==> config.mk <==
export PLATFORM = ihp-sg13g2
export DESIGN_NAME = prog_loader
export DESIGN_NICKNAME = d
export VERILOG_FILES = /design/src/rtl/loader_pkg.sv /design/src/rtl/prog_loader.sv
export SDC_FILE = /design/constraint.sdc
export NUM_CORES = 1
export LEC_CHECK = 0
export BUFFER_PORTS_ARGS = -buffer_cell sg13g2_buf_2
export CORE_AREA = 24 24 163 152
export DETAILED_ROUTE_END_ITERATION = 6
export DIE_AREA = 0 0 187 176
export GPL_TIMING_DRIVEN = 0
export PLACE_DENSITY = 0.55
export SLEW_MARGIN = 20
export SYNTH_ARGS = -nofsm -noshare
export SYNTH_HDL_FRONTEND = slang
export SYNTH_SLANG_ARGS = --single-unit
==> constraint.sdc <==
create_clock -name clk1 -period 2.2 [get_ports clk1]
set_clock_uncertainty 0.15 [all_clocks]
set_input_delay 0.44 -clock clk1 [delete_from_list [all_inputs] [get_ports clk1]]
set_output_delay 0.44 -clock clk1 [all_outputs]
set_load 0.005 [all_outputs]
==> src/rtl/loader_pkg.sv <==
// Shared command encodings, bank selects and state type for the program loader.
package loader_pkg;

    // First byte of every frame selects the operation.
    localparam logic [7:0] CMD_LD_INSTR = 8'hA0;
    localparam logic [7:0] CMD_LD_DATA  = 8'hA1;
    localparam logic [7:0] CMD_RUN      = 8'hA5;

    // Write target on mem_sel.
    localparam logic SEL_INSTR = 1'b0;
    localparam logic SEL_DATA  = 1'b1;

    typedef enum logic [2:0] {
        IDLE,
        ADDR,
        CNT,
        HI,
        LO,
        RUN
    } state_t;

    // True for either of the two bank-load commands.
    function automatic logic is_load_cmd(input logic [7:0] b);
        return (b == CMD_LD_INSTR) || (b == CMD_LD_DATA);
    endfunction

    // Bank selected by a load command byte.
    function automatic logic bank_of(input logic [7:0] b);
        return (b == CMD_LD_DATA) ? SEL_DATA : SEL_INSTR;
    endfunction

endpackage

==> src/rtl/prog_loader.sv <==
// Byte-stream loader: fills instruction/data banks with big-endian words,
// then releases the core via cpu_run until it halts.
module prog_loader
    import loader_pkg::*;
#(
    parameter int unsigned ADDR_W = 7,
    parameter int unsigned DATA_W = 16
) (
    input  logic              clk1,
    input  logic              rst,
    input  logic              in_valid,
    input  logic [7:0]        in_byte,
    output logic              in_ready,
    output logic              mem_we,
    output logic              mem_sel,
    output logic [ADDR_W-1:0] mem_addr,
    output logic [DATA_W-1:0] mem_wdata,
    input  logic              hlt,
    output logic              cpu_run,
    output logic              done,
    output logic              err,
    output logic [15:0]       words_loaded
);

    state_t state_q, state_d;

    logic              accept;
    logic              lo_accept;
    logic [ADDR_W-1:0] addr_q;     // next address to write
    logic [7:0]        cnt_q;      // words remaining in the current frame
    logic [7:0]        hi_q;       // high byte of the word being assembled
    logic              sel_q;
    logic              we_q;
    logic [ADDR_W-1:0] mem_addr_q;
    logic [DATA_W-1:0] wdata_q;
    logic              done_q;
    logic              err_q;
    logic [15:0]       words_q;

    assign accept    = in_valid && in_ready;
    assign lo_accept = accept && (state_q == LO);

    // State register.
    always_ff @(posedge clk1 or posedge rst) begin
        if (rst) begin
            state_q <= IDLE;
        end else begin
            state_q <= state_d;
        end
    end

    // Next-state logic: frame parsing and run/halt handshake.
    always_comb begin
        state_d = state_q;
        case (state_q)
            IDLE: begin
                if (accept) begin
                    if (is_load_cmd(in_byte)) begin
                        state_d = ADDR;
                    end else if (in_byte == CMD_RUN) begin
                        state_d = RUN;
                    end else begin
                        state_d = IDLE;
                    end
                end
            end
            ADDR: begin
                if (accept) begin
                    state_d = CNT;
                end
            end
            CNT: begin
                if (accept) begin
                    state_d = (in_byte == 8'd0) ? IDLE : HI;
                end
            end
            HI: begin
                if (accept) begin
                    state_d = LO;
                end
            end
            LO: begin
                if (accept) begin
                    state_d = (cnt_q == 8'd1) ? IDLE : HI;
                end
            end
            RUN: begin
                if (hlt) begin
                    state_d = IDLE;
                end
            end
            default: state_d = IDLE;
        endcase
    end

    // Outputs decoded from state; combinational so reset drops cpu_run at once.
    always_comb begin
        in_ready = 1'b1;
        cpu_run  = 1'b0;
        if (state_q == RUN) begin
            in_ready = 1'b0;
            cpu_run  = 1'b1;
        end
    end

    // Datapath: word assembly, write strobe, address/count tracking, flags.
    always_ff @(posedge clk1 or posedge rst) begin
        if (rst) begin
            addr_q     <= '0;
            cnt_q      <= '0;
            hi_q       <= '0;
            sel_q      <= SEL_INSTR;
            we_q       <= 1'b0;
            mem_addr_q <= '0;
            wdata_q    <= '0;
            done_q     <= 1'b0;
            err_q      <= 1'b0;
            words_q    <= '0;
        end else begin
            we_q <= lo_accept;

            if (accept && (state_q == IDLE)) begin
                done_q <= 1'b0;
                if (is_load_cmd(in_byte)) begin
                    sel_q <= bank_of(in_byte);
                end else if (in_byte != CMD_RUN) begin
                    err_q <= 1'b1;
                end
            end

            if (accept && (state_q == ADDR)) begin
                addr_q <= in_byte[ADDR_W-1:0];
            end

            if (accept && (state_q == CNT)) begin
                cnt_q <= in_byte;
            end

            if (accept && (state_q == HI)) begin
                hi_q <= in_byte;
            end

            // Address wraps naturally at ADDR_W bits.
            if (lo_accept) begin
                mem_addr_q <= addr_q;
                wdata_q    <= {hi_q, in_byte};
                addr_q     <= addr_q + 1'b1;
                cnt_q      <= cnt_q - 8'd1;
                words_q    <= words_q + 16'd1;
            end

            if ((state_q == RUN) && hlt) begin
                done_q <= 1'b1;
            end
        end
    end

    assign mem_we       = we_q;
    assign mem_sel      = sel_q;
    assign mem_addr     = mem_addr_q;
    assign mem_wdata    = wdata_q;
    assign done         = done_q;
    assign err          = err_q;
    assign words_loaded = words_q;

endmodule

==> impl_metrics.yaml, run 1 <==
cts:
  clock_latency_ps: 290
  root_buffer: "buf_8"
  cts.reportedPaths.clkPinSlew_ps: 30
  cts_buffer_depth: 2
  cts_resized: 0
  postCtsHoldBufs: 0
  h-tree-depth: 4
  cts_made_buffers: 17
  cts_tree: "built"
  cts_sinks: 69
  cts_setup_buffers: 0
synth:
  synth.distinct_cells: 35
  netlist_area_um2: 5970
  yosys_warnings: 1
  synth_top_area_share_pct: 56.6
  syn_nets: 313
  ys_top_cells_by_area: "dfrbpq_1 (57%), mux2_1 (9.4%), o21ai_1 (3.3%), xnor2_1 (2.9%), a22oi_1 (2.4%)"
  synth.largest_area_cell: "dfrbpq_1"
  yosysSeqAreaShare_pct: 56.6
  syn_inst: 301
  synth-seq-cells: 69
  synth.avg_cell_area_um2: 19.8
floorplanning:
  fp.dieH_um: 176
  dieWidth_um: 187
  die-area_um2: 32900
  initial_core_util_pct: 34.5
  io_pins: 57
  core_um2: 17300
  row_count: 33
  taps: 0
timing:
  fin_crit_ps: 1740
  fin_crit_sh_pct: 78.9
  fin_tns_setup_ps: 0
  final_max_slew_viol_count: 0
  finalHoldViolations: 0
  setup_viol: 0
  fanout_violations: 1
  fmax_mhz: 576
  rsz0062_at_grt: "no"
  maxSlewHeadroom_pct: 86.8
  worst_pin_slew_ps: 331
setup_path:
  cpMaxStageDelayCell: "dfrbpq_1"
  cp_top_family: "buffers and inverters"
  rrSetupSlack_ps: 540
  crit_end: "cpu_run"
  critPathMaxStageDelay_ps: 210
  crit_start: "state_q[0]"
  cp_max_fo: 8
  cp-start-kind: "register"
  r2r_end: "mem_wdata[14]"
  worstSetupPathType: "register to primary output"
  setup.worst_path.end_class: "primary output"
  path_buf_inv: 4
  crit_cells: 6
  required_ps: 1610
  critical_path.cell_chain: "buf_8 > buf_1 > nor2b_1 > nand2_1 > inv_1 > buf_2"
  rr_worst_depth: 8
  cp_data_arrival_time_ps: 1150
  r2r-start: "state_q[1]"
cells_and_area:
  areaGrowthSynthToFinish_pct: 24.9
  nets: 411
  final_core_util_pct: 43.1
  fillers: 1032
  drive_gt1_share_pct: 22.5
  n_antenna_cell: 0
  finalNonFillerCells: 408
placed_design:
  place_inst: 380
  io_buffers: 56
  gp_congestion: 0.469
  dp_hpwl_um: 9180
grt:
  overflow: 0
  grt_antenna_before_repair: 0
  grtUsageTotal_pct: 5.29
  grt_pass1_vias: 2685
  grt_max_degree: 17
  grt_pass1_wl_um: 19000
drt:
  wirelength_metal2_um: 6710
  route.metal4.wl_um: 134
  drtAntennaViolNets: 0
  drtIter0Drc: 116
  via_count: 2550
  wl_metal3_um: 5500
  dr.pass1.iters: 4
  routedWlPerCell_um: 30.3
  via_per_inst: 6.25
  wirelength_um: 12400
  drc: 0
power_and_ir_drop:
  p_int_mw: 3.99
  p_seq_share_pct: 49.0
  p_per_area_nw_per_um2: 692
  swShare_pct: 22.6
  combPwrFrac_pct: 20.6
  p_sw_mw: 1.17
  clockPowerShare_pct: 30.3
  p_total_mw: 5.15
  vdd_ir_drop_max_mv: 5.37
  leakage_nw: 668
run_status:
  violations: "max-fanout violations"
  outcome: "complete, but fails checks"
min_path:
  hp-class: "register to register"
job:
  maxCapViolations: 0
[cells in the final DEF, fill, tap and decap left out, drive strengths merged]
| cell type | instances |
|---|---|
| xnor2 | 12 |
| dfrbpq | 69 |
| nand3 | 12 |
| nand2 | 18 |
| a21oi | 10 |
| nand2b | 5 |
| nor2 | 14 |
| a221oi | 2 |
| or2 | 3 |
| mux2 | 31 |
| xor2 | 7 |
| a22oi | 13 |
| and2 | 9 |
| nor3 | 11 |
| a21o | 7 |
| or3 | 2 |
| and4 | 2 |
| inv | 25 |
| nor2b | 8 |
| and3 | 3 |
| nor4 | 8 |
| nand4 | 8 |
| o21ai | 22 |
| buf | 107 |
[power groups by stage]
stage / Sequential (mW) / Clock (mW) / Combinational, mW
after floorplan: 2.50 / 0 / 0.682
after global placement: 2.54 / 0 / 1.03
after detailed placement: 2.55 / 0 / 1.08
after CTS: 2.53 / 1.59 / 1.09
after global routing: 2.57 / 1.64 / 1.20
final: 2.53 / 1.56 / 1.06
[sequential cells by signal, summed over array words and instances, names as in the netlist]
signal        flops
done              1
mem_addr          7
state_q           3
mem_we            1
addr_q            7
cnt_q             8
mem_sel           1
words_loaded     16
mem_wdata        16
hi_q              8
err               1
[worst min-delay path by stage]
| stage | from | slack, ps | to | depth (start not counted) |
|---|---|---|---|---|
| floorplan | words_loaded[15] | 110 | words_loaded[15] | 1 |
| CTS | words_loaded[15] | 130 | words_loaded[15] | 1 |
| global placement | words_loaded[15] | 120 | words_loaded[15] | 1 |
| global route | words_loaded[15] | 130 | words_loaded[15] | 1 |
| finish | words_loaded[15] | 120 | words_loaded[15] | 1 |
| detailed placement | words_loaded[15] | 120 | words_loaded[15] | 1 |
[through the flow]
stage / hold WS (ps) / instance area (um^2) / worst slack, ps
final: 122 / 7450 / 464
after global placement: 117 / 6480 / -419
after detailed placement: 120 / 6640 / 159
after CTS: 127 / 7450 / 460
after global routing: 130 / 7450 / 362
after floorplan: 114 / 5970 / 198
[Yosys cell counts]
master	number
a21o_1	7
a21oi_1	9
a21oi_2	1
a221oi_1	2
a22oi_1	13
and2_1	9
and3_1	3
and4_1	2
buf_1	3
buf_2	4
buf_4	2
buf_8	2
dfrbpq_1	69
inv_1	13
inv_4	1
mux2_1	31
nand2_1	17
nand2_2	1
nand2b_1	4
nand2b_2	1
nand3_1	12
nand4_1	8
nor2_1	11
nor2_2	3
nor2b_1	6
nor2b_2	2
nor3_1	10
nor3_2	1
nor4_1	7
nor4_2	1
o21ai_1	22
or2_1	3
or3_1	2
xnor2_1	12
xor2_1	7
[metal layers]
layer	up-vias	global-route usage, %	share of wire (%)
Metal1	1334	-	-
Metal2	1180	13.1	54
Metal3	36	8.50	45
Metal4	0	0	1.1
Metal5	-	0	0
[worst register-to-register path: stages (launching register included)]
cell and delay, ps:
dfrbpq_1 170, buf_4 70, buf_1 150, nor2b_2 210
nand2_2 170, inv_4 100, buf_8 90, buf_1 210
mux2_1 210
[cell type report]
cell class | count | area [um^2] | share of cell area (%)
multi-input combinational | 207 | 2370 | 31.8
clock inverter | 11 | 59.9 | 0.803
timing repair buffer | 79 | 675 | 9.06
inverter | 14 | 81.6 | 1.10
buffer | 11 | 134 | 1.80
clock buffer | 17 | 749 | 10.1
sequential | 69 | 3380 | 45.4
[kinds of logic after synthesis]
| family | Yosys count | synth area share, % |
|---|---|---|
| compound gates | 54 | 9.29 |
| mux | 31 | 9.42 |
| flops | 69 | 56.6 |
| xor+xnor | 19 | 4.62 |
| simple gates | 103 | 16.4 |
| buf+inv | 25 | 3.62 |
Note: power is estimated with default switching activity, not from simulation.
==> run 2: changes to the inputs <==
--- a/config.mk
+++ b/config.mk
@@ -5,12 +5,13 @@
 export SDC_FILE = /design/constraint.sdc
 export NUM_CORES = 1
 export LEC_CHECK = 0
+export ABC_AREA = 1
 export BUFFER_PORTS_ARGS = -buffer_cell sg13g2_buf_2
-export CORE_AREA = 24 24 163 152
+export CORE_AREA = 24 24 159 149
 export DETAILED_ROUTE_END_ITERATION = 6
-export DIE_AREA = 0 0 187 176
+export DIE_AREA = 0 0 183 173
 export GPL_TIMING_DRIVEN = 0
-export PLACE_DENSITY = 0.55
+export PLACE_DENSITY = 0.57
 export SLEW_MARGIN = 20
 export SYNTH_ARGS = -nofsm -noshare
 export SYNTH_HDL_FRONTEND = slang
==> constraint.sdc (replaced) <==
create_clock -name clk1 -period 1.45 [get_ports clk1]
set_clock_uncertainty 0.15 [all_clocks]
set_input_delay 0.29 -clock clk1 [delete_from_list [all_inputs] [get_ports clk1]]
set_output_delay 0.29 -clock clk1 [all_outputs]
set_load 0.005 [all_outputs]
==> run 2 against run 1 <==
Net effect: the flow still finishes with violations (max-fanout violations); register-to-register slack worse by 470 ps; highest routed layer unchanged; via count is 0.94% lower; cell count is 7.6% higher.
==> impl_metrics.yaml, run 2 <==
run_status:
  outcome: "complete, but fails checks"
  violations: "max-fanout violations"
timing:
  setup_viol: 0
  fmax_mhz: 726
  fin_crit_sh_pct: 94.9
  final_max_slew_viol_count: 0
  rsz0062_at_grt: "yes"
  maxSlewHeadroom_pct: 88.3
  worst_pin_slew_ps: 293
  finalHoldViolations: 0
  hold_ws_ps: 27.3
  fin_crit_ps: 1380
  fanout_violations: 1
cells_and_area:
  final_common_cell: "dfrbpq_1"
  areaGrowthSynthToFinish_pct: 22.9
  finalNonFillerCells: 439
  layout_common_cells: "dfrbpq_1 (66), buf_2 (61), inv_1 (55)"
  drive_gt1_share_pct: 23.5
  stdcell_area_um2: 6910
  n_antenna_cell: 0
  nets: 442
placed_design:
  io_buffers: 56
  place_inst: 404
  gp_congestion: 0.489
  post_dp_cell_area_um2: 6280
  dp_hpwl_um: 8900
floorplanning:
  core_um2: 16300
  fp.dieH_um: 173
  io_pins: 57
  row_count: 32
  dieWidth_um: 183
  taps: 0
  die-area_um2: 31700
  initial_core_util_pct: 34.5
synth:
  synth_xor_xnor_area_share_pct: 3.10
  synth.area.mux_share_pct: 2.90
  ys_top_cells_by_area: "dfrbpq_1 (60%), nand2_1 (5.9%), o21ai_1 (5.6%), inv_1 (4.5%), nor2_1 (3.4%)"
  synth.distinct_cells: 26
  yosys_warnings: 1
  netlist_area_um2: 5630
  synth.most_common_cell: "dfrbpq_1"
  synth_common_cells: "dfrbpq_1 (69), inv_1 (46), nand2_1 (46), o21ai_1 (35), nor2_1 (26)"
  synth_top_flop_cell: "dfrbpq_1"
  syn_inst: 328
  synthSimpleGateAreaFrac_pct: 17.8
  synth.largest_area_cell: "dfrbpq_1"
  synth.avg_cell_area_um2: 17.2
  syn_nets: 340
  synth_comb_area_leader: "simple AND/OR/NAND/NOR gates"
  synth_compound_area_share_pct: 10.3
  yosysSeqAreaShare_pct: 60.1
  synth-seq-cells: 69
  synth_top_area_share_pct: 60.1
drt:
  route.metal4.wl_um: 183
  routedWlPerCell_um: 26.5
  drc: 0
  dr.pass1.iters: 4
  drtAntennaViolNets: 0
  wirelength_um: 11600
  wirelength_metal2_um: 6600
  drtIter0Drc: 118
  wl_metal3_um: 4820
  via_per_inst: 5.75
  via_count: 2526
cts:
  cts_tree: "built"
  cts_made_buffers: 17
  cts_sinks: 69
  root_buffer: "buf_4"
  cts.reportedPaths.clkPinSlew_ps: 30
  clock_latency_ps: 330
  h-tree-depth: 4
  cts_buffer_depth: 2
grt:
  overflow: 0
  grtUsageTotal_pct: 5.15
  grt_pass1_wl_um: 18400
  busiest_layer: "Metal2"
  globalRoutemetal2Util_pct: 13.4
  grt_antenna_before_repair: 0
  grt_max_degree: 17
  grt_pass1_vias: 2730
  grt_use_metal3_pct: 7.75
  grt_util_metal4_pct: 0.0694
setup_path:
  cp_max_fo: 8
  worstSetupPathType: "register to register"
  cpMaxStageDelayCell: "dfrbpq_2"
  cp_data_arrival_time_ps: 1430
  critPathMaxStageDelay_ps: 200
  critical_path.cell_chain: "nor2_2 > nand3_1 > buf_4 > buf_4 > buf_2 > buf_4 > buf_2 > buf_8 > a21oi_1 > a21oi_1"
  cp-start-kind: "register"
  cp_top_family: "buffers and inverters"
  path_buf_inv: 6
  setup.worst_path.end_class: "register"
  cpMostUsedCell: "buf_4"
  required_ps: 1510
job:
  maxCapViolations: 0
power_and_ir_drop:
  vdd_ir_drop_max_mv: 5.74
  p_per_area_nw_per_um2: 951
  leakage_nw: 617
min_path:
  hp-class: "input port to register"
[run 2: cell types whose count changed after synthesis, sizes merged, moves of 6 or more]
cell / delta
nand4: -6
nor4: -6
inv: +34
and2: -8
a21o: -6
a21oi: +7
nand2: +28
nor2: +13
o21ai: +13
mux2: -22
[run 2: layout make-up]
cell class                 instances  area [um^2]
buffer                             7         72.6
clock buffer                      17          392
clock inverter                    11         59.9
fill                            1043         9400
inverter                          48          269
multi-input combinational        204         1950
sequential                        69         3390
timing repair buffer              83          786
[run 2: per-layer routing]
metal	vias to the layer above	share of wire [%]
Metal3	35	42
Metal2	1142	57
Metal5	-	0
Metal4	0	1.6
Metal1	1349	-
[run 2: kinds of logic (layout without fill, tap and decap cells)]
logic type,Yosys count,count (layout)
XOR/XNOR,12,12
multiplexers,9,9
AND/OR/NAND/NOR,121,121
AO/OA/AOI/OAI,62,62
buffers and inverters,55,166
flip-flops,69,69
[run 2: worst paths after layout]
path,from,slack (ps),to,depth (start not counted)
worst max-delay path,state_q[1],70,addr_q[0],10
worst min register to register,mem_addr[3],140,mem_addr[3],2
worst min-delay path,in_byte[3],30,addr_q[3],3
max in group asynchronous,rst,220,words_loaded[3],6
min in group asynchronous,rst,280,mem_wdata[13],4
worst max register to register,state_q[1],70,addr_q[0],10
[run 2: worst min-delay path, stage by stage]
cell,delay (ps)
buf_2,70
a22oi_1,80
a21oi_1,40
[run 2: through the flow]
step / utilization, % / worst slack (ps) / TNS [ps] / total power, mW
2_1_floorplan: - / 204 / 0 / 4.54
3_3_place_gp: 37.6 / -135 / -8490 / 5.09
3_5_place_dp: 38.5 / -471 / -13140 / 5.15
4_1_cts: 41.9 / 0.853 / 0 / 6.60
5_1_grt: 42.4 / -34.0 / -34.0 / 6.96
6_report: 42.4 / 73.5 / 0 / 6.58
[run 2: power by group]
part           internal, mW  switching (mW)
Sequential             3.55           0.288
Combinational         0.632           0.719
Clock                 0.853           0.537
[run 2: timing repair]
item | CTS | global route
resized for setup | 18 | 13
setup endpoints to repair | 41 | 43
hold buffers | 1 | 0
hold endpoints to repair | 1 | 0
gates cloned | 0 | 0
pin swaps | 2 | 2
setup buffers | 3 | 3
==> run 3: changes to the inputs <==
--- a/config.mk
+++ b/config.mk
@@ -11,7 +11,7 @@
 export DETAILED_ROUTE_END_ITERATION = 6
 export DIE_AREA = 0 0 183 173
 export GPL_TIMING_DRIVEN = 0
-export PLACE_DENSITY = 0.57
+export PLACE_DENSITY = 0.55
 export SLEW_MARGIN = 20
 export SYNTH_ARGS = -nofsm -noshare
 export SYNTH_HDL_FRONTEND = slang
==> constraint.sdc (replaced) <==
create_clock -name clk1 -period 1.3 [get_ports clk1]
set_clock_uncertainty 0.15 [all_clocks]
set_input_delay 0.26 -clock clk1 [delete_from_list [all_inputs] [get_ports clk1]]
set_output_delay 0.26 -clock clk1 [all_outputs]
set_load 0.005 [all_outputs]
==> run 3 against run 2 <==
Net effect: the run ends with max-fanout violations, negative setup slack unresolved; setup slack got worse by 86 ps; fmax grew 4.9%; combinational power is 26% higher; critical endpoint is now words_loaded[14]; highest routed layer is now Metal5.
==> impl_metrics.yaml, run 3 (same netlist as run 2, synthesis figures left out) <==
drt:
  drtIter0Drc: 171
  dr.pass1.iters: 4
  drtAntennaViolNets: 0
  routedWlPerCell_um: 25.8
  wirelength_um: 12000
  via_count: 2649
  via_per_inst: 5.70
  drc: 0
cells_and_area:
  n_antenna_cell: 0
  areaGrowthSynthToFinish_pct: 30.0
  layout_common_cells: "dfrbpq_1 (66), buf_2 (58), inv_1 (54)"
  final_common_cell: "dfrbpq_1"
  drive_gt1_share_pct: 24.5
  nets: 468
floorplanning:
  initial_core_util_pct: 34.5
  die-area_um2: 31700
  taps: 0
  core_um2: 16300
  io_pins: 57
  fp.dieH_um: 173
  row_count: 32
  dieWidth_um: 183
job:
  maxCapViolations: 0
setup_path:
  critPathMaxStageDelay_ps: 240
  required_ps: 1360
  critical_path.cell_chain: "nand3_1 > buf_4 > buf_16 > nor3_2 > nand4_1 > buf_1 > xnor2_1"
  cp-start-kind: "register"
  cp_data_arrival_time_ps: 1380
  rrSetupSlack_ps: -10
  cp_max_fo: 8
  worstSetupPathType: "register to register"
  cpMaxStageDelayCell: "dfrbpq_2"
  setup.worst_path.end_class: "register"
placed_design:
  gp_congestion: 0.493
  io_buffers: 56
  dp_hpwl_um: 8820
  place_ws_ps: -555
run_status:
  violations: "max-fanout violations, negative setup slack"
  outcome: "complete, but fails checks"
power_and_ir_drop:
  leakage_nw: 598
  vdd_ir_drop_max_mv: 13.2
  p_per_area_nw_per_um2: 1030
  p_total_mw: 7.55
grt:
  grt_pass1_wl_um: 18100
  grt_pass1_vias: 2672
  overflow: 0
  grtUsageTotal_pct: 5.13
  grt_max_degree: 17
  grt_antenna_before_repair: 0
timing:
  finalHoldViolations: 0
  final_max_slew_viol_count: 0
  fin_tns_setup_ps: -12.3
  fmax_mhz: 762
  rsz0062_at_grt: "yes"
  fanout_violations: 1
  hold_ws_ps: 26.4
  fin_crit_sh_pct: 101
  fin_crit_ps: 1310
  worst_pin_slew_ps: 247
  setup_ws_ps: -12.3
  setup_viol: 1
  maxSlewHeadroom_pct: 90.1
cts:
  cts_made_buffers: 17
  cts.reportedPaths.clkPinSlew_ps: 40
  cts_buffer_depth: 2
  clock_latency_ps: 330
  h-tree-depth: 4
  root_buffer: "buf_4"
  cts_sinks: 69
  cts_tree: "built"
min_path:
  hp-class: "input port to register"
[run 3: power by group]
part | internal [mW] | switching (mW)
Combinational | 0.834 | 0.865
Clock | 0.952 | 0.611
Sequential | 3.96 | 0.330
[run 3: worst paths after layout]
path                             from               end  cells past startpoint
setup / recovery           state_q[2]  words_loaded[14]                      7
hold / removal             in_byte[0]           mem_sel                      2
setup reg to reg           state_q[2]  words_loaded[14]                      7
hold reg to reg                   err               err                      1
max in group asynchronous         rst   words_loaded[6]                      6
min in group asynchronous         rst      mem_wdata[7]                      4
[run 3: area by class of cell]
cell class	instances	area, um^2
sequential	69	3390
clock inverter	11	59.9
multi-input combinational	204	1990
timing repair buffer	109	1100
buffer	7	116
clock buffer	17	392
inverter	48	274
fill	1026	9000
[run 3: critical path: cells and delay by family, from the launching register on]
family	cells	cell delay, ps
AND/OR/NAND/NOR	3	430
buffers and inverters	3	300
flip-flops	1	240
XOR/XNOR	1	80
[run 3: repair_timing]
action,CTS,global route
hold buffers,4,0
setup endpoints to repair,56,48
pin swaps,3,13
setup buffers,5,24
gates resized for setup,30,22
hold endpoints to repair,4,0
[run 3: through the flow]
step | cells | utilization (%) | instance area [um^2]
2_1_floorplan | 328 | - | 5630
3_3_place_gp | 384 | 37.6 | 6140
3_5_place_dp | 404 | 38.5 | 6280
4_1_cts | 441 | 42.8 | 6990
5_1_grt | 465 | 44.8 | 7310
6_report | 465 | 44.8 | 7310
[run 3: routing by layer]
layer / up-vias / routed length [um] / GRT usage, % / share of wire, %
Metal5: - / 13 / 0 / 0.11
Metal4: 2 / 183 / 0 / 1.5
Metal3: 40 / 4940 / 7.84 / 41
Metal2: 1199 / 6840 / 13.2 / 57
Metal1: 1408 / - / - / -
